Note: the PDK is modified. The flow below ran on ASAP7 with modified .lib files, in which the cells' delays, pin capacitances and power were randomly rescaled. The results are therefore not those of the original ASAP7. The other PDK files (.lef, .gds, wire RC) are unchanged.

$ cat src/rtl/hazard_control.sv
// hazard_control
//   Pipeline hazard and sequencing controller for the five-stage core.
//   Detects load-use and MDU-busy hazards in ID, squashes the wrong path on
//   a taken branch in EX, tracks the multi-cycle multiply/divide unit with a
//   countdown, and keeps saturating stall/flush statistics.
//
// Parameters
//   MDU_LATENCY      cycles the MDU stays busy after an accepted start (1..31)
//
// Ports
//   clk, rst_n       core clock, asynchronous active-low reset
//   IDRs, IDRt       source register fields of the ID instruction
//   IDUsesRs/Rt      ID instruction actually reads rs / rt
//   IDMduStart       ID instruction is mult/multu/div/divu
//   IDReadsHiLo      ID instruction is mfhi/mflo/mthi/mtlo
//   EXMemRead        EX instruction is a load
//   EXWriteRegAddr   destination register of the EX instruction
//   BranchTakenEX    branch/jump in EX resolved taken
//   ClearStats       synchronous clear of both statistics counters
//   PCWriteEnable    PC load enable
//   IFIDWriteEnable  IF/ID write enable
//   IFIDFlush        IF/ID flush
//   IDEXFlush        ID/EX flush (bubble into EX)
//   MduBusy          MDU countdown is nonzero
//   StallCycles      saturating count of stalled cycles
//   FlushEvents      saturating count of taken-branch squashes
module hazard_control #(
  parameter int unsigned MDU_LATENCY = 8
) (
  input  logic        clk,
  input  logic        rst_n,
  input  logic [4:0]  IDRs,
  input  logic [4:0]  IDRt,
  input  logic        IDUsesRs,
  input  logic        IDUsesRt,
  input  logic        IDMduStart,
  input  logic        IDReadsHiLo,
  input  logic        EXMemRead,
  input  logic [4:0]  EXWriteRegAddr,
  input  logic        BranchTakenEX,
  input  logic        ClearStats,
  output logic        PCWriteEnable,
  output logic        IFIDWriteEnable,
  output logic        IFIDFlush,
  output logic        IDEXFlush,
  output logic        MduBusy,
  output logic [15:0] StallCycles,
  output logic [15:0] FlushEvents
);

  typedef enum logic [1:0] {
    CTRL_RESET,
    CTRL_SQUASH,
    CTRL_STALL,
    CTRL_RUN
  } ctrlMode_t;

  localparam logic [4:0] MduLoad = 5'(MDU_LATENCY);

  ctrlMode_t  mode;
  logic [4:0] mduCount;
  logic       loadUse;
  logic       mduHazard;
  logic       stall;
  logic       mduAccept;

  // Writes to $0 never create a dependency.
  always_comb begin
    loadUse = EXMemRead && (EXWriteRegAddr != '0) &&
              ((IDUsesRs && (EXWriteRegAddr == IDRs)) ||
               (IDUsesRt && (EXWriteRegAddr == IDRt)));
  end

  assign MduBusy   = (mduCount != '0);
  assign mduHazard = MduBusy && (IDMduStart || IDReadsHiLo);

  // A taken branch discards the ID instruction, so its hazards are moot.
  assign stall     = (loadUse || mduHazard) && !BranchTakenEX;

  // A squashed or stalled start must not launch the MDU.
  assign mduAccept = IDMduStart && !BranchTakenEX && !stall;

  // Reset is folded into the combinational mode so the pipeline is held
  // and flushed for as long as rst_n is low, not just at the edge.
  always_comb begin
    mode = CTRL_RUN;
    if (!rst_n)
      mode = CTRL_RESET;
    else if (BranchTakenEX)
      mode = CTRL_SQUASH;
    else if (stall)
      mode = CTRL_STALL;
  end

  always_comb begin
    PCWriteEnable   = 1'b1;
    IFIDWriteEnable = 1'b1;
    IFIDFlush       = 1'b0;
    IDEXFlush       = 1'b0;
    unique case (mode)
      CTRL_RESET: begin
        PCWriteEnable   = 1'b0;
        IFIDWriteEnable = 1'b0;
        IFIDFlush       = 1'b1;
        IDEXFlush       = 1'b1;
      end
      CTRL_SQUASH: begin
        IFIDFlush = 1'b1;
        IDEXFlush = 1'b1;
      end
      CTRL_STALL: begin
        PCWriteEnable   = 1'b0;
        IFIDWriteEnable = 1'b0;
        IDEXFlush       = 1'b1;
      end
      CTRL_RUN: ;
      default: ;
    endcase
  end

  always_ff @(posedge clk or negedge rst_n) begin
    if (!rst_n)
      mduCount <= '0;
    else if (mduAccept)
      mduCount <= MduLoad;
    else if (mduCount != '0)
      mduCount <= mduCount - 5'd1;
  end

  always_ff @(posedge clk or negedge rst_n) begin
    if (!rst_n)
      StallCycles <= '0;
    else if (ClearStats)
      StallCycles <= '0;
    else if (stall && (StallCycles != '1))
      StallCycles <= StallCycles + 16'd1;
  end

  always_ff @(posedge clk or negedge rst_n) begin
    if (!rst_n)
      FlushEvents <= '0;
    else if (ClearStats)
      FlushEvents <= '0;
    else if (BranchTakenEX && (FlushEvents != '1))
      FlushEvents <= FlushEvents + 16'd1;
  end

endmodule

$ cat config.mk
export PLATFORM = asap7
export DESIGN_NAME = hazard_control
export DESIGN_NICKNAME = d
export VERILOG_FILES = /design/src/rtl/hazard_control.sv
export SDC_FILE = /design/constraint.sdc
export NUM_CORES = 1
export LEC_CHECK = 0
export ABC_CLOCK_PERIOD_IN_PS = 1070
export BUFFER_PORTS_ARGS = -buffer_cell BUFx2_ASAP7_75t_R
export CORE_UTILIZATION = 59
export CORNER = WC
export DETAILED_ROUTE_END_ITERATION = 8
export PLACE_DENSITY = 0.95
export SYNTH_ARGS = -nofsm -noshare
export SYNTH_HDL_FRONTEND = slang
export SYNTH_SLANG_ARGS = --single-unit
export WC_NLDM_LIB_FILES = /design/modified/asap7sc7p5t_AO_RVT_SS_nldm_211120.lib /design/modified/asap7sc7p5t_INVBUF_RVT_SS_nldm_220122.lib /design/modified/asap7sc7p5t_OA_RVT_SS_nldm_211120.lib /design/modified/asap7sc7p5t_SIMPLE_RVT_SS_nldm_211120.lib /design/modified/asap7sc7p5t_SEQ_RVT_SS_nldm_220123.lib
$ cat constraint.sdc
# times in ps, capacitances in fF
create_clock -name clk -period 1070 [get_ports clk]
set_clock_uncertainty 5 [all_clocks]
set_input_delay 53.5 -clock clk [delete_from_list [all_inputs] [get_ports clk]]
set_output_delay 53.5 -clock clk [all_outputs]
set_load 2 [all_outputs]
$ cat asap7_excerpts/config.mk
# Excerpt of asap7/config.mk
# A value set with ?= is a default, which the design's own settings replace.
export DONT_USE_CELLS          = *x1p*_ASAP7* *xp*_ASAP7*
export DONT_USE_CELLS          += SDF* ICG*
export IO_PLACER_H             ?= M4
export IO_PLACER_V             ?= M5
export MIN_ROUTING_LAYER       ?= M2
export MIN_CLK_ROUTING_LAYER   ?= M4
export MAX_ROUTING_LAYER       ?= M7
$ cat asap7_excerpts/tech.lef
# Excerpt of asap7/lef/asap7_tech_1x_201209.lef
LAYER M1
  TYPE ROUTING ;
  DIRECTION VERTICAL ;
  PITCH 0.036 ;
  WIDTH 0.018 ;
END M1
LAYER M2
  TYPE ROUTING ;
  DIRECTION HORIZONTAL ;
  WIDTH 0.018 ;
  PITCH 0.045 0.036 ;
END M2
LAYER M3
  TYPE ROUTING ;
  DIRECTION VERTICAL ;
  PITCH 0.036 ;
  WIDTH 0.018 ;
END M3
LAYER M4
  TYPE ROUTING ;
  DIRECTION HORIZONTAL ;
  PITCH 0.048 ;
  WIDTH 0.024 ;
END M4
LAYER M5
  TYPE ROUTING ;
  DIRECTION VERTICAL ;
  PITCH 0.048 ;
  WIDTH 0.024 ;
END M5
LAYER M6
  TYPE ROUTING ;
  DIRECTION HORIZONTAL ;
  PITCH 0.064 ;
  WIDTH 0.032 ;
END M6
LAYER M7
  TYPE ROUTING ;
  DIRECTION VERTICAL ;
  PITCH 0.064 ;
  WIDTH 0.032 ;
  TYPE ROUTING ;
  DIRECTION VERTICAL ;
END M7
# Excerpt of asap7/lef/asap7sc7p5t_28_R_1x_220121a.lef
SITE asap7sc7p5t
  CLASS CORE ;
  SIZE 0.054 BY 0.270 ;
END asap7sc7p5t
$ cat asap7_excerpts/setRC.tcl
# Excerpt of asap7/setRC.tcl
# kohm/um and fF/um, for estimates until the routed wires are extracted.
set_layer_rc -layer M2 -resistance 4.62311E-02 -capacitance 1.84542E-01
set_layer_rc -layer M3 -resistance 3.63251E-02 -capacitance 1.53955E-01
set_layer_rc -layer M4 -resistance 2.03083E-02 -capacitance 1.89434E-01
set_layer_rc -layer M5 -resistance 1.93005E-02 -capacitance 1.71593E-01
set_layer_rc -layer M6 -resistance 1.18619E-02 -capacitance 1.76146E-01
set_layer_rc -layer M7 -resistance 1.25311E-02 -capacitance 1.47030E-01
set_wire_rc -signal -resistance 3.23151E-02 -capacitance 1.73323E-01
set_wire_rc -clock -resistance 5.13971E-02 -capacitance 1.44549E-01
$ cat asap7_excerpts/modified/cells.lib
/* modified .lib: these are not the original PDK's values */
/* Excerpt of the modified library that the flow read. It holds, for a selection of cell families,
   the type with the most total area after synthesis of run 1. It also covers part of the worst
   setup path after layout of run 1. Delay tables are given for some arcs of that path, cut to the
   rows and columns near its slews and loads. Where several tables fit an arc's edges, the slowest
   sets its delay; tables that set no delay on this path are left out. The other tables are samples,
   cut to their first index points. Units and nominal conditions, the same in each file, are given
   once. Everything else is left out. */
/* /design/modified/asap7sc7p5t_AO_RVT_SS_nldm_211120.lib (modified) */
library (asap7sc7p5t_AO_RVT_SS_nldm_211120) {
  delay_model : table_lookup;
  capacitive_load_unit (1,ff);
  leakage_power_unit : "1pW";
  time_unit : "1ps";
  voltage_unit : "1V";
  nom_voltage : 0.63;
  lu_table_template (delay_template_7x7_x1) {
    variable_1 : input_net_transition;
    variable_2 : total_output_net_capacitance;
  }
  cell (AO211x2_ASAP7_75t_R) {
    area : 0.23328;
    pin (Y) {
      direction : output;
      function : "(A1 * A2) + (B) + (C)";
      timing () {
        related_pin : "B";
        timing_sense : positive_unate;
        timing_type : combinational;
        when : "(A1 * !A2 * !C)";
        cell_rise (delay_template_7x7_x1) {
          index_1 ("20, 40");
          index_2 ("11.52, 23.04, 46.08");
          values ( \
            "41.0395, 62.1955, 104.323", \
            "45.3413, 66.5093, 108.651" \
          );
        }
      }
    }
    pin (A1) {
      direction : input;
      capacitance : 0.733883;
    }
    pin (A2) {
      direction : input;
      capacitance : 0.690761;
    }
    pin (B) {
      direction : input;
      capacitance : 0.668162;
    }
    pin (C) {
      direction : input;
      capacitance : 0.702724;
    }
  }
  cell (AOI21x1_ASAP7_75t_R) {
    area : 0.11664;
    leakage_power () {
      value : 2188.61;
    }
    pin (Y) {
      direction : output;
      function : "(!A1 * !B) + (!A2 * !B)";
    }
    pin (A1) {
      direction : input;
      capacitance : 0.895621;
    }
    pin (A2) {
      direction : input;
      capacitance : 0.770256;
    }
    pin (B) {
      direction : input;
      capacitance : 0.927724;
    }
  }
}
/* /design/modified/asap7sc7p5t_INVBUF_RVT_SS_nldm_220122.lib (modified) */
library (asap7sc7p5t_INVBUF_RVT_SS_nldm_211120) {
  lu_table_template (delay_template_7x7_x1) {
    variable_1 : input_net_transition;
    variable_2 : total_output_net_capacitance;
  }
  power_lut_template (power_template_7x7_x1) {
    variable_1 : input_transition_time;
    variable_2 : total_output_net_capacitance;
  }
  cell (BUFx2_ASAP7_75t_R) {
    area : 0.0729;
    leakage_power () {
      value : 2866.57;
    }
    pin (Y) {
      direction : output;
      function : "A";
      timing () {
        related_pin : "A";
        timing_sense : positive_unate;
        timing_type : combinational;
        cell_rise (delay_template_7x7_x1) {
          index_1 ("5, 10, 20");
          index_2 ("1.44, 2.88, 5.76");
          values ( \
            "20.502, 24.952, 33.0669", \
            "22.0955, 26.5655, 34.5969", \
            "25.1135, 29.5431, 37.6655" \
          );
        }
      }
    }
    pin (A) {
      direction : input;
      capacitance : 0.42546;
    }
  }
  cell (INVx1_ASAP7_75t_R) {
    area : 0.04374;
    leakage_power () {
      value : 1018.31;
    }
    pin (Y) {
      direction : output;
      function : "!A";
      timing () {
        related_pin : "A";
        timing_sense : negative_unate;
        timing_type : combinational;
        cell_rise (delay_template_7x7_x1) {
          index_1 ("5, 10, 20");
          index_2 ("0.72, 1.44");
          values ( \
            "10.8303, 15.9394", \
            "12.759, 17.9034", \
            "16.5789, 21.8314" \
          );
        }
      }
      internal_power () {
        related_pin : "A";
        rise_power (power_template_7x7_x1) {
          index_1 ("5, 10");
          index_2 ("0.72, 1.44");
          values ( \
            "0.0747852, 0.0759396", \
            "0.0726473, 0.0742929" \
          );
        }
      }
    }
    pin (A) {
      direction : input;
      capacitance : 0.434075;
    }
  }
}
/* /design/modified/asap7sc7p5t_OA_RVT_SS_nldm_211120.lib (modified) */
library (asap7sc7p5t_OA_RVT_SS_nldm_211120) {
  lu_table_template (delay_template_7x7_x1) {
    variable_1 : input_net_transition;
    variable_2 : total_output_net_capacitance;
  }
  power_lut_template (power_template_7x7_x1) {
    variable_1 : input_transition_time;
    variable_2 : total_output_net_capacitance;
  }
  cell (OAI21x1_ASAP7_75t_R) {
    area : 0.11664;
    leakage_power () {
      value : 3379.3;
    }
    pin (Y) {
      direction : output;
      function : "(!A1 * !A2) + (!B)";
      timing () {
        related_pin : "A1";
        timing_sense : negative_unate;
        timing_type : combinational;
        cell_rise (delay_template_7x7_x1) {
          index_1 ("5, 10");
          index_2 ("0.72, 1.44, 2.88");
          values ( \
            "9.21838, 12.0709, 17.6882", \
            "10.079, 12.9179, 18.5757" \
          );
        }
      }
      internal_power () {
        related_pin : "B";
        when : "(!A1 * A2)";
        rise_power (power_template_7x7_x1) {
          index_1 ("5, 10");
          index_2 ("0.72, 1.44, 2.88");
          values ( \
            "0.244694, 0.247756, 0.250442", \
            "0.240345, 0.2434, 0.247731" \
          );
        }
      }
    }
    pin (A1) {
      direction : input;
      capacitance : 0.81231;
    }
    pin (A2) {
      direction : input;
      capacitance : 0.69075;
    }
    pin (B) {
      direction : input;
      capacitance : 0.922372;
    }
  }
}
/* /design/modified/asap7sc7p5t_SIMPLE_RVT_SS_nldm_211120.lib (modified) */
library (asap7sc7p5t_SIMPLE_RVT_SS_nldm_211120) {
  lu_table_template (delay_template_7x7_x1) {
    variable_1 : input_net_transition;
    variable_2 : total_output_net_capacitance;
  }
  cell (AND3x1_ASAP7_75t_R) {
    area : 0.08748;
    leakage_power () {
      value : 4040.9;
    }
    pin (Y) {
      direction : output;
      function : "(A * B * C)";
    }
    pin (A) {
      direction : input;
      capacitance : 0.570615;
    }
    pin (B) {
      direction : input;
      capacitance : 0.531578;
    }
    pin (C) {
      direction : input;
      capacitance : 0.530757;
    }
  }
  cell (AND3x2_ASAP7_75t_R) {
    area : 0.10206;
    pin (Y) {
      direction : output;
      function : "(A * B * C)";
      timing () {
        related_pin : "B";
        timing_sense : positive_unate;
        timing_type : combinational;
        cell_rise (delay_template_7x7_x1) {
          index_1 ("5, 10, 20");
          index_2 ("1.44, 2.88");
          values ( \
            "30.0398, 34.9345", \
            "31.005, 35.9167", \
            "32.7881, 37.701" \
          );
        }
      }
    }
    pin (A) {
      direction : input;
      capacitance : 0.569991;
    }
    pin (B) {
      direction : input;
      capacitance : 0.529861;
    }
    pin (C) {
      direction : input;
      capacitance : 0.563911;
    }
  }
  cell (NAND2x1_ASAP7_75t_R) {
    area : 0.08748;
    leakage_power () {
      value : 2672.14;
    }
    pin (Y) {
      direction : output;
      function : "(!A) + (!B)";
      timing () {
        related_pin : "A";
        timing_sense : negative_unate;
        timing_type : combinational;
        cell_rise (delay_template_7x7_x1) {
          index_1 ("5, 10");
          index_2 ("0.72, 1.44, 2.88");
          values ( \
            "16.002, 21.076, 31.0102", \
            "17.7597, 22.8772, 32.8527" \
          );
        }
      }
    }
    pin (A) {
      direction : input;
      capacitance : 0.869405;
    }
    pin (B) {
      direction : input;
      capacitance : 0.868977;
    }
  }
  cell (NOR2x1_ASAP7_75t_R) {
    area : 0.08748;
    leakage_power () {
      value : 2826.79;
    }
    pin (Y) {
      direction : output;
      function : "(!A * !B)";
    }
    pin (A) {
      direction : input;
      capacitance : 1.00602;
    }
    pin (B) {
      direction : input;
      capacitance : 1.02255;
    }
  }
  cell (NOR3x1_ASAP7_75t_R) {
    area : 0.16038;
    pin (Y) {
      direction : output;
      function : "(!A * !B * !C)";
      timing () {
        related_pin : "C";
        timing_sense : negative_unate;
        timing_type : combinational;
        cell_rise (delay_template_7x7_x1) {
          index_1 ("40, 80");
          index_2 ("0.72, 1.44");
          values ( \
            "26.7503, 32.1599", \
            "30.9826, 37.2933" \
          );
        }
      }
    }
    pin (A) {
      direction : input;
      capacitance : 1.32322;
    }
    pin (B) {
      direction : input;
      capacitance : 1.28266;
    }
    pin (C) {
      direction : input;
      capacitance : 1.23438;
    }
  }
  cell (OR4x1_ASAP7_75t_R) {
    area : 0.10206;
    leakage_power () {
      value : 1797.33;
    }
    pin (Y) {
      direction : output;
      function : "(A) + (B) + (C) + (D)";
      timing () {
        related_pin : "A";
        timing_sense : positive_unate;
        timing_type : combinational;
        cell_fall (delay_template_7x7_x1) {
          index_1 ("80, 160");
          index_2 ("2.88, 5.76, 11.52");
          values ( \
            "62.1294, 74.5358, 96.4664", \
            "72.9157, 85.7512, 108.288" \
          );
        }
      }
      timing () {
        related_pin : "C";
        timing_sense : positive_unate;
        timing_type : combinational;
        cell_fall (delay_template_7x7_x1) {
          index_1 ("20, 40");
          index_2 ("2.88, 5.76");
          values ( \
            "55.5785, 67.952", \
            "58.142, 70.5039" \
          );
        }
      }
    }
    pin (A) {
      direction : input;
      capacitance : 0.526289;
    }
    pin (B) {
      direction : input;
      capacitance : 0.484386;
    }
    pin (C) {
      direction : input;
      capacitance : 0.48056;
    }
    pin (D) {
      direction : input;
      capacitance : 0.498699;
    }
  }
  cell (OR5x1_ASAP7_75t_R) {
    area : 0.11664;
    pin (Y) {
      direction : output;
      function : "(A) + (B) + (C) + (D) + (E)";
      timing () {
        related_pin : "E";
        timing_sense : positive_unate;
        timing_type : combinational;
        cell_fall (delay_template_7x7_x1) {
          index_1 ("20, 40");
          index_2 ("2.88, 5.76");
          values ( \
            "68.0585, 81.4311", \
            "70.3593, 83.7155" \
          );
        }
      }
    }
    pin (A) {
      direction : input;
      capacitance : 0.458905;
    }
    pin (B) {
      direction : input;
      capacitance : 0.413002;
    }
    pin (C) {
      direction : input;
      capacitance : 0.411534;
    }
    pin (D) {
      direction : input;
      capacitance : 0.41275;
    }
    pin (E) {
      direction : input;
      capacitance : 0.448086;
    }
  }
  cell (TIEHIx1_ASAP7_75t_R) {
    area : 0.04374;
    leakage_power () {
      value : 2.16676;
    }
    pin (H) {
      direction : output;
      function : "1";
    }
  }
  cell (XNOR2x2_ASAP7_75t_R) {
    area : 0.16038;
    leakage_power () {
      value : 4296.75;
    }
    pin (Y) {
      direction : output;
      function : "(A * B) + (!A * !B)";
      timing () {
        related_pin : "A";
        timing_sense : positive_unate;
        timing_type : combinational;
        when : "B";
        cell_rise (delay_template_7x7_x1) {
          index_1 ("5, 10, 20");
          index_2 ("1.44, 2.88, 5.76");
          values ( \
            "21.9136, 25.9578, 32.9454", \
            "22.823, 26.8686, 33.8569", \
            "24.6155, 28.6536, 35.6441" \
          );
        }
      }
    }
    pin (A) {
      direction : input;
      capacitance : 0.983388;
    }
    pin (B) {
      direction : input;
      capacitance : 0.936082;
    }
  }
}
/* /design/modified/asap7sc7p5t_SEQ_RVT_SS_nldm_220123.lib (modified) */
library (asap7sc7p5t_SEQ_RVT_SS_nldm_220123) {
  lu_table_template (delay_template_7x7) {
    variable_1 : input_net_transition;
    variable_2 : total_output_net_capacitance;
  }
  power_lut_template (passive_power_template_7x1) {
    variable_1 : input_transition_time;
  }
  cell (DFFASRHQNx1_ASAP7_75t_R) {
    area : 0.37908;
    leakage_power () {
      value : 8168.96;
    }
    pin (QN) {
      direction : output;
      function : "IQN";
      timing () {
        related_pin : "CLK";
        timing_sense : non_unate;
        timing_type : rising_edge;
        cell_fall (delay_template_7x7) {
          index_1 ("20, 40, 80");
          index_2 ("2.88, 5.76");
          values ( \
            "117.093, 139.076", \
            "124.491, 146.459", \
            "136.318, 158.309" \
          );
        }
      }
    }
    pin (CLK) {
      direction : input;
      capacitance : 0.390584;
      internal_power () {
        when : "(!D * !RESETN * !SETN * !QN)";
        rise_power (passive_power_template_7x1) {
          index_1 ("5, 10");
          values ( \
            "0.256844, 0.254942" \
          );
        }
      }
    }
    pin (D) {
      direction : input;
      capacitance : 0.47503;
    }
    pin (RESETN) {
      direction : input;
      capacitance : 0.633622;
    }
    pin (SETN) {
      direction : input;
      capacitance : 0.923769;
    }
    ff (IQN,IQNN) {
      clear : "!SETN";
      clocked_on : "CLK";
      next_state : "!D";
      preset : "!RESETN";
    }
  }
}
# results with the modified .lib
# After elaboration in Yosys (flattened, before gate mapping)
# Cells that the tools add are included.
[totals] wordCells=48 out_inout_bits=37 regBits=37 inputBits=24
[op_classes] eq_ne=6 muxes=12 n_addsub=3 reduce_logical=24
[op_table] op="two-way mux 16 bit" count=4
[op_table] op="adder 16 x 1 -> 16 bit (second input constant)" count=2
[op_table] op="!= test 16 bit (second input constant)" count=2
[op_table] op="equality test 5 bit" count=2
[op_table] op="logical AND 1 bit" count=10
[op_table] op="two-way mux 5 bit" count=2
[op_table] op="nonzero test 5 bit" count=2
[op_table] op="nonzero test 2 bit" count=3
[op_table] op="subtractor 5 x 1 -> 5 bit (second input constant)" count=1
[op_table] op="two-way mux 1 bit" count=4
[op_table] op="two-way mux 2 bit" count=2
[op_table] op="OR reduction 2 bit" count=2
[op_table] op="logical OR 1 bit" count=3
[op_table] op="OR reduction 3 bit" count=1
[op_table] op="equality test 2 x 1 -> 1 bit (second input constant)" count=1
[op_table] op="equality test 2 bit (second input constant)" count=1
[op_table] op="logical NOT 1 bit" count=2
[op_table] op="logical NOT 2 bit" count=1

# Logic depth before layout (Yosys ltp)
# Gate-level depths: netlist of run 1.
[depth] ltp_word=12 mapped_depth=11 ltp_nobuf=7

# Worst setup path before layout of run 1
# No wires, ideal clock.
[synth_timing] kind="register -> register" startpoint="register StallCycles[0]" endpoint="register StallCycles[12]" arrival_time_ps=436.8 slack_ps=592.2 path_stages_with_launch=11 period_less_slack_ps=477.8 n_path_buf=3 setup_time_ps=36.0 required_time_ps=1029.0 path_cell_list="DFFASRHQNx1 -> BUFx6f -> OR4x1 -> OR5x1 -> OR4x1 -> NOR3x1 -> AO211x2 -> BUFx12f -> BUFx6f -> OR3x1 -> AND3x2"
[synth_between] elab_chain_len=3 word_cells_on_any_way=6 cone_classes="add/sub: 1; eq/ne: 1; mux: 2; reduce/logical: 2"
[synth_rtl] item="from (decl)" line="47" rtl="output logic [15:0] StallCycles,"
[synth_rtl] item="from (signal assigned)" line="136" rtl="StallCycles <= StallCycles + 16'd1;"
[synth_rtl] item="adder 16 x 1 -> 16 bit / != test 16 bit (equally long branches)" line="136, 135"
[synth_rtl] item="two-way mux 16 bit / logical AND 1 bit (equally long branches)" line="135" rtl="else if (stall && (StallCycles != '1))"
[synth_rtl] item="two-way mux 16 bit / nonzero test 2 bit (equally long branches)"
# Parallel ways exist; a longest one is shown, timed or not. The select of a mux whose other input is x is not followed.
# A chain may end at the register's enable or synchronous reset.

# Worst setup path after layout of run 1
# Ends and elaborated chain as after synthesis.

# Use of the excerpt's cells after synthesis of run 1
[synth_cell_usage] cell="DFFASRHQNx1" count=37 area_um2=14.026
[synth_cell_usage] cell="OAI21x1" count=19 area_um2=2.216
[synth_cell_usage] cell="INVx1" count=41 area_um2=1.793
[synth_cell_usage] cell="OR4x1" count=13 area_um2=1.327
[synth_cell_usage] cell="XNOR2x2" count=8 area_um2=1.283
[synth_cell_usage] cell="BUFx2" count=15 area_um2=1.094
[synth_cell_usage] cell="NAND2x1" count=12 area_um2=1.050
[synth_cell_usage] cell="AND3x1" count=10 area_um2=0.875
[synth_cell_usage] cell="OR5x1" count=4 area_um2=0.467
[synth_cell_usage] cell="NOR2x1" count=5 area_um2=0.437
[synth_cell_usage] cell="AOI21x1" count=3 area_um2=0.350
[synth_cell_usage] cell="AO211x2" count=1 area_um2=0.233
[synth_cell_usage] cell="NOR3x1" count=1 area_um2=0.160
[synth_cell_usage] cell="AND3x2" count=1 area_um2=0.102
[synth_cell_usage] cell="TIEHIx1" count=1 area_um2=0.044
[synth_cell_usage] cell="types not in the excerpt (15)" count=63 area_um2=7.071
[synth_cell_usage] cell="total" count=234 area_um2=32.528

# Worst setup path after layout of run 1, arc by arc
# Loads are pin plus wire capacitance. Wire resistance can move a delay away from a plain table lookup.
[layout_launch] kind="register -> register" launch_clk_at_ps=61.4
[layout_path_arcs] cell="DFFASRHQNx1" arc="CLK to QN" edges="rise to fall" input_wire_delay_ps=0.0 input_transition_ps=39.6 load_fF=5.21 cell_delay_ps=141.9
[layout_path_arcs] cell="OR4x1" arc="A to Y" edges="fall to fall" input_wire_delay_ps=0.3 input_transition_ps=90.7 load_fF=2.90 cell_delay_ps=63.6
[layout_path_arcs] cell="OR5x1" arc="E to Y" edges="fall to fall" input_wire_delay_ps=0.2 input_transition_ps=34.3 load_fF=3.08 cell_delay_ps=70.5
[layout_path_arcs] cell="OR4x1" arc="C to Y" edges="fall to fall" input_wire_delay_ps=0.4 input_transition_ps=38.9 load_fF=4.00 cell_delay_ps=62.6
[layout_path_arcs] cell="NOR3x1" arc="C to Y" edges="fall to rise" input_wire_delay_ps=0.3 input_transition_ps=42.9 load_fF=0.71 cell_delay_ps=27.0
[layout_path_arcs] cell="AO211x2" arc="B to Y" edges="rise to rise" input_wire_delay_ps=0.1 input_transition_ps=36.7 load_fF=19.34 cell_delay_ps=56.3
[layout_path_arcs] cell="OR3x1" arc="B to Y" edges="rise to rise" input_wire_delay_ps=4.7 input_transition_ps=90.1 load_fF=1.43 cell_delay_ps=33.5
[layout_path_arcs] cell="AND3x2" arc="B to Y" edges="rise to rise" input_wire_delay_ps=0.1 input_transition_ps=19.9 load_fF=0.53 cell_delay_ps=29.7
[layout_capture] arrival_time_ps=552.6 required_time_ps=1102.9 slack_ps=550.4

# results with the modified .lib
==> impl.org, run 1 <==
** Outcome
- The flow ran to the end, and the final reports show no timing, DRC or antenna violations.

** STA
- Total negative slack for setup checks :: 0 ps
- Setup slack closes at 550 ps.
- The worst path uses 48.6% of the clock period.
- Setup violations remaining at the end of the flow were counted as 0.
- Unrepaired setup endpoints after global routing :: false
- Fmax :: 1920 MHz
- The worst path needs 520 ps of the cycle, external delays included.
- Measured against its own limit, the worst slew margin works out to 13.5%.
- The final count of pins violating max slew is 0.
- For the pin with the worst max-slew slack, the measured transition is 277 ps.
- Final hold viol count :: 0

** Logic synthesis
- By instance count, the leading cell after synthesis is INVx1_ASAP7_75t_R.
- Xor and xnor fraction of the mapped netlist area :: 6.41%
- Post-Syn Area per Cell :: 0.139 um2
- Top post-synthesis cells by area :: DFFASRHQNx1_ASAP7_75t_R (43%), OAI21x1_ASAP7_75t_R (6.8%), INVx1_ASAP7_75t_R (5.5%), OA211x2_ASAP7_75t_R (4.3%), OR4x1_ASAP7_75t_R (4.1%)
- After synthesis, the share of flip-flops with an asynchronous set or reset is 100%.
- Summing the areas of all and, or, nand and nor instances in the mapped netlist gives 21.7% of the synthesized area.
- After synthesis, the largest family of logic cells by area is simple AND/OR/NAND/NOR gates.
- In this run the cell area of the synthesized design comes to 32.5 um2.
- Netlist cell types :: 30
- Flip-flop and latch count after synthesis :: 37
- Number of synthesis warnings :: 1
- Summing the areas of all fa, ha and maj instances in the mapped netlist gives 0% of the synthesized area.
- Top cell type's share of synthesized area :: 43.1%
- Leading post-synthesis cells by instance count :: INVx1_ASAP7_75t_R (41), DFFASRHQNx1_ASAP7_75t_R (37), OAI21x1_ASAP7_75t_R (19)
- Cells after Synth :: 234
- Compound-Gate Fraction of Synth Area :: 16.4%
- Summed over all instances, the cell type with the most area after synthesis is DFFASRHQNx1_ASAP7_75t_R.
- Leading register cell type out of synthesis :: DFFASRHQNx1_ASAP7_75t_R
- Summing the sequential cell areas from Yosys gives 43.1% of the chip area.

** Worst setup path
- STA classifies the critical path endpoint as a flop.
- Required time at the endpoint of the critical path :: 1103 ps
- STA classifies the critical path startpoint as a flop.
- Counting cells, the worst reg-to-reg path comes to 7.
- Of all nets on the critical path, the largest fanout is 28.
- Data arrives at the worst endpoint at 553 ps.
- Critical path start-end classification :: reg -> reg
- Worst setup slack for register-to-register paths :: 550 ps
- The startpoint identified for the worst register-to-register timing path is StallCycles[0].
- Critical R2R Capture :: StallCycles[12]

** Routing
- Number of DRC violations after detailed routing :: 0
- Ratio of routed vias to standard cells :: 6.12
- WL per Instance :: 1.50 um
- Number of DRC markers in iteration 0 :: 68
- Remaining antenna violation count :: 0
- Total Wirelength :: 556 um
- Summing over every cut layer, the via total after detailed routing is 2269.
- The first detailed-routing pass ran for 3 iterations.

** Global routing
- Global-route congestion overflow total :: 0
- Global routing used 8.02% of the available tracks.
- The number of global-route vias before repair came to 2114.
- The first global-routing pass estimated 922 um of wire.
- Entering global routing, the biggest net connects 40 pins.

** Clocking
- The root buffer cell chosen for the clock tree is BUFx2_ASAP7_75t_R.
- Counting along the longest clock path gives a buffer depth of 2.
- The clock tree synthesis step divided the H-tree into 2 levels.
- Buffers added to address setup during post-CTS repair amount to 0.
- After clock tree synthesis, the flow added hold-fix buffers numbering 1.
- Clock-pin slew was measured on the worst setup and hold paths at 40 ps.
- Counting the buffers created by CTS gives 5.
- Clock latency of the later-clocked register in the worst-skew pair :: 62 ps
- Once the clock tree was built, the resizer swapped 0 gates to a different size.
- TritonCTS built the clock tree.
- The tree built by TritonCTS fans out to 37 sinks.

** Placed design
- Setup slack at placement :: 554 ps
- Detail Placement HPWL :: 442 um
- Placed cell count :: 363
- In this run the tool buffered the top-level ports with 60 buffer cells.
- The congestion estimate from routability-driven global placement came to 0.557.

** Floorplanning
- Count of standard-cell rows :: 27
- Area inside the core boundary :: 53.9 um2
- Floorplan die area :: 88.8 um2
- For this design the top-level I/O count stands at 61.
- From bottom edge to top edge, the die measures 9.43 um.
- Die span in x :: 9.43 um
- Starting Density :: 60.3%

** Layout
- In the final layout, the share of cells above drive strength 1 is 37.2%.
- Fill cells :: 265
- Relative area change from synthesis to final layout :: 18.6%
- In the final layout, the multi-input gates occupy 14.5 um2.
- Core utilization of the finished layout :: 71.5%
- The count of cells in the finished layout, fillers not included, comes to 371.
- The number of antenna diodes in the final layout is 0.
- At the end of the flow, the number of nets in the layout was 341.
- In the final layout, flip-flops and latches occupy 14.0 um2.

** Power and ir drop
- VDD sags by at most 0.000656 V.
- Power comes to 0.0626 mW.
- In this run the static leakage power is 744 nW.
- Ratio of total power to cell area :: 1620 nW/um2

** Flow run
- Across the run, the number of max-cap violations was 0.

** Worst hold path
- In this run the worst hold path is classified as in -> async.
per-stage QoR:
stage          cell area, um2  hold WS [ps]
2_1_floorplan            34.1          18.3
3_3_place_gp             37.9          67.5
3_5_place_dp             37.9          67.8
4_1_cts                  38.6          6.94
5_1_grt                  38.6          3.62
6_report                 38.6          2.92
worst max path at each step:
stage / start / end / slack, ps / depth (start not counted)
final: StallCycles[0] / StallCycles[12] / 550 / 7
after global routing: StallCycles[0] / StallCycles[12] / 542 / 7
after CTS: StallCycles[0] / StallCycles[12] / 554 / 7
after detailed placement: StallCycles[0] / StallCycles[12] / 554 / 7
after global placement: StallCycles[0] / StallCycles[12] / 564 / 7
after floorplan: StallCycles[0] / StallCycles[12] / 592 / 10
placed cells by master (no fill, tap or decap):
cell type,n
OAI22x1_ASAP7_75t_R,1
AND2x2_ASAP7_75t_R,7
AND4x1_ASAP7_75t_R,1
OR3x1_ASAP7_75t_R,11
AO211x2_ASAP7_75t_R,1
NOR2x1_ASAP7_75t_R,5
OA211x2_ASAP7_75t_R,12
OAI21x1_ASAP7_75t_R,19
DFFASRHQNx1_ASAP7_75t_R,37
XNOR2x2_ASAP7_75t_R,8
AOI21x1_ASAP7_75t_R,3
AOI211x1_ASAP7_75t_R,1
BUFx4f_ASAP7_75t_R,1
OR2x2_ASAP7_75t_R,11
AO221x1_ASAP7_75t_R,1
OR4x1_ASAP7_75t_R,13
NOR3x1_ASAP7_75t_R,1
AND3x1_ASAP7_75t_R,10
TIEHIx1_ASAP7_75t_R,37
BUFx2_ASAP7_75t_R,67
BUFx3_ASAP7_75t_R,1
AO222x2_ASAP7_75t_R,1
AO21x1_ASAP7_75t_R,2
AND3x2_ASAP7_75t_R,1
XOR2x2_ASAP7_75t_R,5
OR5x1_ASAP7_75t_R,4
INVx1_ASAP7_75t_R,41
NAND2x1_ASAP7_75t_R,12
OA21x2_ASAP7_75t_R,3
cells by family (layout without fill, tap and decap cells):
logic type / count (synthesis) / count (layout)
buf+inv: 63 / 110
other cells: 1 / 37
flops: 37 / 37
xor+xnor: 13 / 13
compound gates: 44 / 44
simple gates: 76 / 76
power breakdown:
part / switching [mW] / internal [mW]
logic: 0.00842 / 0.00813
registers: 0.00253 / 0.0274
clock network: 0.00894 / 0.00647
routing by layer:
layer / global-route usage, % / wire length (um) / vias to the layer above
M7: 0 / 0 / -
M6: 0 / 0 / 0
M5: 2.63 / 19 / 0
M4: 4.61 / 81 / 30
M3: 15.9 / 279 / 169
M2: 16.2 / 176 / 1178
M1: - / - / 892
state kept, by name, indices dropped and copies added, names as in the netlist:
name / count
StallCycles: 16
mduCount: 5
FlushEvents: 16
critical path: stages (launching register included):
cell	delay, ps
DFFASRHQNx1_ASAP7_75t_R	142
OR4x1_ASAP7_75t_R	64
OR5x1_ASAP7_75t_R	70
OR4x1_ASAP7_75t_R	63
NOR3x1_ASAP7_75t_R	27
AO211x2_ASAP7_75t_R	56
OR3x1_ASAP7_75t_R	33
AND3x2_ASAP7_75t_R	30
cell type report:
class / count / area share, %
Clock buffer: 7 / 1.44
Inverter: 41 / 4.65
Multi-Input combinational cell: 133 / 37.5
Sequential cell: 37 / 36.4
Tap cell: 54 / 4.08
Tie cell: 37 / 4.20
Timing Repair Buffer: 62 / 11.8
No activity file was read; power rests on OpenSTA's default activity.
==> inputs of run 2 (changes only) <==
--- a/config.mk
+++ b/config.mk
@@ -5,12 +5,13 @@
 export SDC_FILE = /design/constraint.sdc
 export NUM_CORES = 1
 export LEC_CHECK = 0
-export ABC_CLOCK_PERIOD_IN_PS = 1070
+export ABC_AREA = 1
+export ABC_CLOCK_PERIOD_IN_PS = 450
 export BUFFER_PORTS_ARGS = -buffer_cell BUFx2_ASAP7_75t_R
-export CORE_UTILIZATION = 59
+export CORE_UTILIZATION = 51
 export CORNER = WC
 export DETAILED_ROUTE_END_ITERATION = 8
-export PLACE_DENSITY = 0.95
+export PLACE_DENSITY = 0.87
 export SYNTH_ARGS = -nofsm -noshare
 export SYNTH_HDL_FRONTEND = slang
 export SYNTH_SLANG_ARGS = --single-unit
==> constraint.sdc (replaced) <==
# times in ps, capacitances in fF
create_clock -name clk -period 450 [get_ports clk]
set_clock_uncertainty 5 [all_clocks]
set_input_delay 22.5 -clock clk [delete_from_list [all_inputs] [get_ports clk]]
set_output_delay 22.5 -clock clk [all_outputs]
set_load 2 [all_outputs]
# results with the modified .lib
==> impl.org, run 2 <==
** Logic synthesis
- Post-Syn Area per Cell :: 0.137 um2 (was 0.139 um2)
- Flip-flop and latch count after synthesis :: 37 (unchanged)
- The gate count after technology mapping was 302 (was 234).
- Leading post-synthesis cells by instance count :: OAI21x1_ASAP7_75t_R (53), DFFASRHQNx1_ASAP7_75t_R (37), INVx1_ASAP7_75t_R (30) (was INVx1_ASAP7_75t_R (41), DFFASRHQNx1_ASAP7_75t_R (37), OAI21x1_ASAP7_75t_R (19))
- Area leader, netlist :: DFFASRHQNx1_ASAP7_75t_R (unchanged)
- The total number of yosys warnings came to 1 (unchanged).
- Top post-synthesis cells by area: DFFASRHQNx1_ASAP7_75t_R (34%), OAI21x1_ASAP7_75t_R (15%), AOI21x1_ASAP7_75t_R (6.5%), AND3x1_ASAP7_75t_R (5.1%), XOR2x2_ASAP7_75t_R (4.3%) (was DFFASRHQNx1_ASAP7_75t_R (43%), OAI21x1_ASAP7_75t_R (6.8%), INVx1_ASAP7_75t_R (5.5%), OA211x2_ASAP7_75t_R (4.3%), OR4x1_ASAP7_75t_R (4.1%)).
- Leading register cell type out of synthesis :: DFFASRHQNx1_ASAP7_75t_R (unchanged)
- Ys async rst share :: 100% (unchanged)
- Seq/Total Area, Yosys :: 34.0% (was 43.1%)
- Top cell type's share of synthesized area :: 34.0% (was 43.1%)
- Netlist cell types :: 34 (was 30)
- Area of the mapped netlist :: 41.3 um2 (was 32.5 um2)
- Most repeated cell in the gate-level netlist after synthesis :: OAI21x1_ASAP7_75t_R (was INVx1_ASAP7_75t_R)

** Routing
- The wire length per cell is 1.68 um (was 1.50 um).
- Routed length on M2 :: 264 um (was 176 um)
- Sum of M4 wire segment lengths after detailed routing :: 83 um (was 81 um)
- The total wire length was 792 um (was 556 um).
- The detailed-route via count was 3014 (was 2269).
- Number of DRC markers in iteration 0 :: 64 (was 68)
- Drt first pass iters :: 2 (was 3)
- Remaining antenna violation count :: 0 (unchanged)
- Number of DRC violations after detailed routing :: 0 (unchanged)
- The total M3 wirelength after detailed routing came to 406 um (was 279 um).
- Ratio of routed vias to standard cells :: 6.40 (was 6.12)

** Floorplanning
- Starting Density :: 51.7% (was 60.3%)
- The die outline width came to 11.0 um (was 9.43 um).
- The height of the chip is 11.0 um (was 9.43 um).
- The number of rows created at floorplan was 33 (was 27).
- The total core area was 79.9 um2 (was 53.9 um2).
- The die footprint is 121 um2 (was 88.8 um2).
- Number of primary I/O pins :: 61 (unchanged)

** Global routing
- All-Layer GR Usage :: 8.35% (was 8.02%)
- The global-route wire length before repair is 1.33 mm (was 922 um).
- The M4 usage came to 2.54% (was 4.61%).
- The M2 track utilization from global routing came to 17.4% (was 16.2%).
- Global routing M3 resource utilization :: 17.6% (was 15.9%)
- Vias in the first global route :: 3070 (was 2114)
- The remaining global-route overflow came to 0 (unchanged).
- Busiest layer in global routing :: M3 (was M2)
- The maximum number of pins on one net before global-route repair came to 28 (was 40).

** Worst setup path
- Critical path start-end classification :: reg -> reg (unchanged)
- Category of the worst setup path capture point :: flop (unchanged)
- The worst endpoint required time is 480 ps (was 1103 ps).
- The worst flop-to-flop path startpoint was FlushEvents[2] (was StallCycles[0]).
- The endpoint arrival time on the critical path was 440 ps (was 553 ps).
- The highest fanout seen on the critical path was 8 (was 28).
- The launching element of the worst setup path is FlushEvents[2] (was StallCycles[0]).
- Crit start category :: flop (unchanged)

** Worst hold path
- Class of the most critical hold timing path :: in -> reg (was in -> async)
- The startpoint identified for the worst hold timing path is BranchTakenEX.

** Placed design
- The HPWL after detailed placement is 623 um (was 442 um).
- Total placed instance area :: 47.9 um2 (was 37.9 um2)
- Gp weighted congestion :: 0.554 (was 0.557)
- The number of I/O port buffers was 60 (unchanged).

** STA
- The total of endpoints with negative setup slack in the final report is 0 (unchanged).
- Max-slew headroom at the worst pin :: 58.7% (was 13.5%)
- Final critical-path share of the clock period :: 91.2% (was 48.6%)
- The final count of pins violating max slew was 0 (unchanged).
- The final critical delay including setup and external delays came to 410 ps (was 520 ps).
- Final hold viol count :: 0 (unchanged)
- Total negative slack for setup checks :: 0 ps (unchanged)
- Pin slew with the least headroom to its limit :: 132 ps (was 277 ps)
- The achievable frequency is 2440 MHz (was 1920 MHz).
- Unrepaired setup endpoints after global routing: false (unchanged).

** Layout
- Top library cells by usage in the layout, fill and taps aside :: BUFx2_ASAP7_75t_R (77), OAI21x1_ASAP7_75t_R (53), DFFASRHQNx1_ASAP7_75t_R (37), TIEHIx1_ASAP7_75t_R (37), INVx1_ASAP7_75t_R (30) (was BUFx2_ASAP7_75t_R (67), INVx1_ASAP7_75t_R (41), DFFASRHQNx1_ASAP7_75t_R (37), TIEHIx1_ASAP7_75t_R (37), OAI21x1_ASAP7_75t_R (19))
- Post-route cell area :: 49.2 um2 (was 38.6 um2)
- The most frequent standard cell in the layout excluding fill and tap cells is BUFx2_ASAP7_75t_R (unchanged).
- Antenna Diode Count :: 0 (unchanged)
- Relative area change from synthesis to final layout :: 19.2% (was 18.6%)
- Registers with the most flip-flops: FlushEvents x16, StallCycles x16, mduCount x5 (unchanged).
- The post-route core utilization was 61.6% (was 71.5%).
- Fraction of layout instances using a drive strength above 1 :: 38.0% (was 37.2%)
- Net count of the finished layout :: 428 (was 341)

** Flow run
- Max cap viols :: 0 (unchanged)

** Clocking
- The clock-pin slew on the worst setup and hold paths came to 44 ps (was 40 ps).
- The CTS tree is done (unchanged).
- Clock latency of the later-clocked register in the worst-skew pair :: 64 ps (was 62 ps)
- The post-CTS setup buffer count was 0 (unchanged).
- The root buffer cell is BUFx2_ASAP7_75t_R (unchanged).
- Clock buffers created by TritonCTS :: 5 (unchanged)
- The number of instances resized during post-cts repair came to 0 (unchanged).
- The clock net sink count came to 37 (unchanged).
- The number of buffers between clock root and the deepest sink is 2 (unchanged).
- The deepest level of the CTS H-tree is 2 (unchanged).

** Power and ir drop
- The worst IR drop on VDD came to 0.00132 V (was 0.000656 V).
- Lkg Pwr :: 971 nW (was 744 nW)
- Ratio of total power to cell area :: 3970 nW/um2 (was 1620 nW/um2)

** Outcome
- Run status :: complete, no violations (unchanged)
==> run 2: cell types whose count changed after synthesis, sizes merged, moves of 5 or more <==
cell   before  now
OA211      12    0
BUF        22   17
NOR2        5   18
AND3       11   27
XOR2        5   11
AND4        1    6
AND2        7   21
OR2        11    1
AOI21       3   23
OR4        13    2
OAI21      19   53
OR3        11    3
==> run 2: final timing paths <==
path | endpoint | slack (ps) | cells after the start
min in group asynchronous | StallCycles[15] | 9 | 4
min | FlushEvents[14] | 6 | 5
max | FlushEvents[5] | 40 | 6
max in group asynchronous | FlushEvents[7] | 392 | 4
min reg2reg | FlushEvents[10] | 71 | 1
max reg2reg | FlushEvents[5] | 40 | 6
==> run 2: per-layer routing <==
metal,up-vias,share of wire [%]
M5,0,4.8
M1,1166,-
M6,0,0
M4,45,10
M7,-,0
M3,176,51
M2,1627,33
==> run 2: timing repair <==
action	CTS	global route
hold endpoints to repair	21	0
hold buffers	11	0
setup endpoints to repair	0	0
==> run 2: per-stage QoR <==
step / std cells / power, mW / setup slack, ps / hold WS (ps)
2_1_floorplan: 338 / 0.147 / 88.0 / -12.7
3_3_place_gp: 452 / 0.157 / 55.7 / 26.4
3_5_place_dp: 452 / 0.159 / 47.4 / 26.9
4_1_cts: 471 / 0.197 / 41.4 / 4.86
5_1_grt: 471 / 0.204 / 32.4 / 2.72
6_report: 471 / 0.196 / 39.8 / 5.62
==> run 2: logic make-up (layout without fill, tap and decap cells) <==
group,count (synthesis),count (layout),share of synthesized area (%)
compound gates,98,98,28.8
xor+xnor,18,18,6.99
other cells,1,37,0.106
simple gates,89,89,20.8
flops,37,37,34.0
buf+inv,59,126,9.36
==> run 2: cell type report <==
type,instances,area (um2)
tie,37,1.62
multi-input combinational,205,23.4
tap,66,1.92
timing repair buffer,76,5.61
fill,421,30.6
sequential,37,14.0
clock buffer,6,0.437
clock inverter,2,0.146
inverter,42,2.11
==> run 2: critical path, stage by stage, from the launching register on <==
cell and delay [ps]:
DFFASRHQNx1_ASAP7_75t_R 133, NOR2x1_ASAP7_75t_R 41, AND4x2_ASAP7_75t_R 52, AND4x1_ASAP7_75t_R 70, AND3x4_ASAP7_75t_R 41, OAI21x1_ASAP7_75t_R 23
OAI21x1_ASAP7_75t_R 14
==> run 2: power by group <==
group | switching (mW) | internal, mW
logic | 0.0383 | 0.0371
clock network | 0.0236 | 0.0130
registers | 0.00826 | 0.0743
==> inputs of run 3 (changes only) <==
==> constraint.sdc (replaced) <==
# times in ps, capacitances in fF
create_clock -name clk -period 450 [get_ports clk]
set_clock_uncertainty 5 [all_clocks]
set_input_delay 112.5 -clock clk [delete_from_list [all_inputs] [get_ports clk]]
set_output_delay 112.5 -clock clk [all_outputs]
set_load 2 [all_outputs]
# results with the modified .lib
==> impl.org, run 3 (synthesis results as in run 2) <==
** Outcome
- Run status: finished with violations (was complete, no violations).
- The checks that failed: setup timing.

** Power and ir drop
- The fraction of power spent switching nets came to 34.6% (was 35.9%).
- The switching power summed over all nets was 0.0708 mW (was 0.0702 mW).
- Total power draw :: 0.205 mW (was 0.196 mW)
- Share of total power in combinational logic :: 41.2% (was 39.0%)
- Fraction of power consumed by the clock network :: 18.4% (was 18.7%)
- Design internal power :: 0.133 mW (was 0.124 mW)
- The worst IR drop on VDD is 0.00158 V (was 0.00132 V).
- Lkg Pwr :: 986 nW (was 971 nW)
- The share of total power in sequential cells is 40.5% (was 42.3%).
- The cell area power density was 4150 nW/um2 (was 3970 nW/um2).

** Clocking
- Count of clock tree sinks :: 37 (unchanged)
- Clock tree buffer depth :: 2 (unchanged)
- Hold bufs inserted after CTS :: 0 (was 11)
- Reg clk slew, reported paths :: 42 ps (was 44 ps)
- The CTS tree is done (unchanged).
- The clock insertion delay at the later pin of the skew report came to 61 ps (was 64 ps).
- Clock buffers created by TritonCTS :: 5 (unchanged)
- Max H-tree Level :: 2 (unchanged)
- The root buffer cell was BUFx2_ASAP7_75t_R (unchanged).

** STA
- The achievable frequency was 2180 MHz (was 2440 MHz).
- Unrepaired setup endpoints after global routing :: true (was false)
- Worst Slack Setup Final :: -8.25 ps (was 39.8 ps)
- Final hold viol count :: 0 (unchanged)
- Total negative slack for setup checks :: -16.4 ps (was 0 ps)
- The worst relative slew slack is 57.8% (was 58.7%).
- Pin slew with the least headroom to its limit :: 135 ps (was 132 ps)
- The final critical delay including setup and external delays was 458 ps (was 410 ps).
- Final critical-path share of the clock period :: 102% (was 91.2%)
- The total of endpoints with negative setup slack in the final report is 2 (was 0).
- The final count of pins violating max slew came to 0 (unchanged).

** Layout
- The area of all placed cells without fillers came to 49.3 um2 (was 49.2 um2).
- Top library cells by usage in the layout, fill and taps aside: BUFx2_ASAP7_75t_R (62), OAI21x1_ASAP7_75t_R (53), DFFASRHQNx1_ASAP7_75t_R (37), TIEHIx1_ASAP7_75t_R (37), INVx1_ASAP7_75t_R (30) (was BUFx2_ASAP7_75t_R (77), OAI21x1_ASAP7_75t_R (53), DFFASRHQNx1_ASAP7_75t_R (37), TIEHIx1_ASAP7_75t_R (37), INVx1_ASAP7_75t_R (30)).
- Commonest non-fill, non-tap cell in the layout :: BUFx2_ASAP7_75t_R (unchanged)
- The share of post-route cells with drive strength above 1 came to 37.4% (was 38.0%).
- The number of diodes was 0 (unchanged).
- Net count of the finished layout :: 425 (was 428)
- The area added between synthesis and finish came to 19.4% (was 19.2%).
- The post-route non-filler standard cell count was 467 (was 471).
- The post-route core utilization was 61.7% (was 61.6%).
- Registers with the most flip-flops :: FlushEvents x16, StallCycles x16, mduCount x5 (unchanged)
- Fill cells :: 421 (unchanged)

** Routing
- The total wire length was 831 um (was 792 um).
- WL per Instance :: 1.78 um (was 1.68 um)
- The remaining routing DRC violations was 0 (unchanged).
- Ratio of routed vias to standard cells :: 6.49 (was 6.40)
- Drt first pass iters :: 4 (was 2)
- The count of routing violations after the opening detailed-route iteration is 77 (was 64).
- The final antenna-violating net count came to 0 (unchanged).
- The detailed-route via count came to 3030 (was 3014).

** Placed design
- Gp weighted congestion :: 0.560 (was 0.554)
- Port bufs :: 60 (unchanged)
- The area of placed instances is 48.1 um2 (was 47.9 um2).
- The HPWL after detailed placement came to 643 um (was 623 um).
- The post-placement cell count is 454 (was 452).

** Floorplanning
- Number of primary I/O pins :: 61 (unchanged)
- Die span in x :: 11.0 um (unchanged)
- Floorplan die area :: 121 um2 (unchanged)
- Area inside the core boundary :: 79.9 um2 (unchanged)
- The starting utilization of the core area is 51.7% (unchanged).
- Die height :: 11.0 um (unchanged)
- Count of standard-cell rows :: 33 (unchanged)

** Flow run
- The max-capacitance violation count is 0 (unchanged).

** Worst setup path
- The category of the worst setup path capture point was a primary output (was flop).
- Arrival time of the worst setup path :: 341 ps (was 440 ps)
- The path type of the worst setup path is reg -> out (was reg -> reg).
- The launching element of the worst setup path is mduCount[2] (was FlushEvents[2]).
- The startpoint class of the critical path is a flop (unchanged).
- The worst endpoint required time was 333 ps (was 480 ps).
- The highest fanout seen on the critical path came to 3 (was 8).
- The worst flop-to-flop path startpoint is FlushEvents[3] (was FlushEvents[2]).

** Worst hold path
- The worst min-delay path class is in -> async (was in -> reg).

** Global routing
- Maximum number of pins on one net before global-route repair :: 32 (was 28)
- The total routing usage reported by global routing was 8.56% (was 8.35%).
- Global-route congestion overflow total :: 0 (unchanged)
- Vias in the first global route :: 2986 (was 3070)
- First-pass GRT wire length :: 1.37 mm (was 1.33 mm)
-- run 3: path summary, 6_finish.rpt --
path	endpoint	slack [ps]	cells past startpoint
max	IFIDWriteEnable	-8	7
min	StallCycles[15]	31	1
max reg2reg	FlushEvents[12]	51	6
min reg2reg	FlushEvents[5]	71	1
max in group asynchronous	StallCycles[12]	308	2
min in group clk	FlushEvents[5]	71	1
-- run 3: timing repair --
action / 4_1_cts / 5_1_grt
hold endpoints to repair: 0 / 0
gates resized for setup: 2 / 5
endpoints found under the setup margin: 3 / 3
pin swaps: 2 / 1
setup buffers: 4 / 2
-- run 3: layout make-up --
class | instances | area [um2] | share of cell area (%)
inverter | 42 | 2.11 | 4.29
sequential | 37 | 14.0 | 28.4
tie | 37 | 1.62 | 3.28
clock buffer | 7 | 0.554 | 1.12
tap | 66 | 1.92 | 3.90
timing repair buffer | 73 | 5.72 | 11.6
multi-input combinational | 205 | 23.4 | 47.4
-- run 3: power by group through the flow --
| stage | Sequential, mW | Combinational (mW) | Clock [mW] |
|---|---|---|---|
| 6_report | 0.0828 | 0.0843 | 0.0376 |
| 3_3_place_gp | 0.0843 | 0.0736 | 0 |
| 3_5_place_dp | 0.0845 | 0.0754 | 0 |
| 5_1_grt | 0.0832 | 0.0880 | 0.0402 |
| 2_1_floorplan | 0.0833 | 0.0639 | 0 |
| 4_1_cts | 0.0827 | 0.0806 | 0.0383 |
-- run 3: per-stage QoR --
stage / hold WS [ps] / setup WS, ps
floorplan: 70.9 / 42.9
global route: 26.5 / -16.9
global placement: 72.3 / 29.9
CTS: 29.0 / -5.72
finish: 30.6 / -8.25
detailed placement: 73.8 / 26.7
-- run 3: routing by layer --
layer / part of all wire, % / GRT usage, % / wire length (um)
M2: 33 / 17.3 / 278
M3: 53 / 18.6 / 440
M4: 8.5 / 2.51 / 71
M5: 4.9 / 3.09 / 41
M6: 0 / 0 / 0
M7: 0 / 0 / 0
-- run 3: worst max-delay path, cell delays in order (launching register included) --
cell and delay (ps):
DFFASRHQNx1_ASAP7_75t_R 127, AND3x4_ASAP7_75t_R 43, AND2x4_ASAP7_75t_R 21, INVx5_ASAP7_75t_R 10
OAI21x1_ASAP7_75t_R 10, AOI21x1_ASAP7_75t_R 16, NOR2x1_ASAP7_75t_R 22, BUFx3_ASAP7_75t_R 29
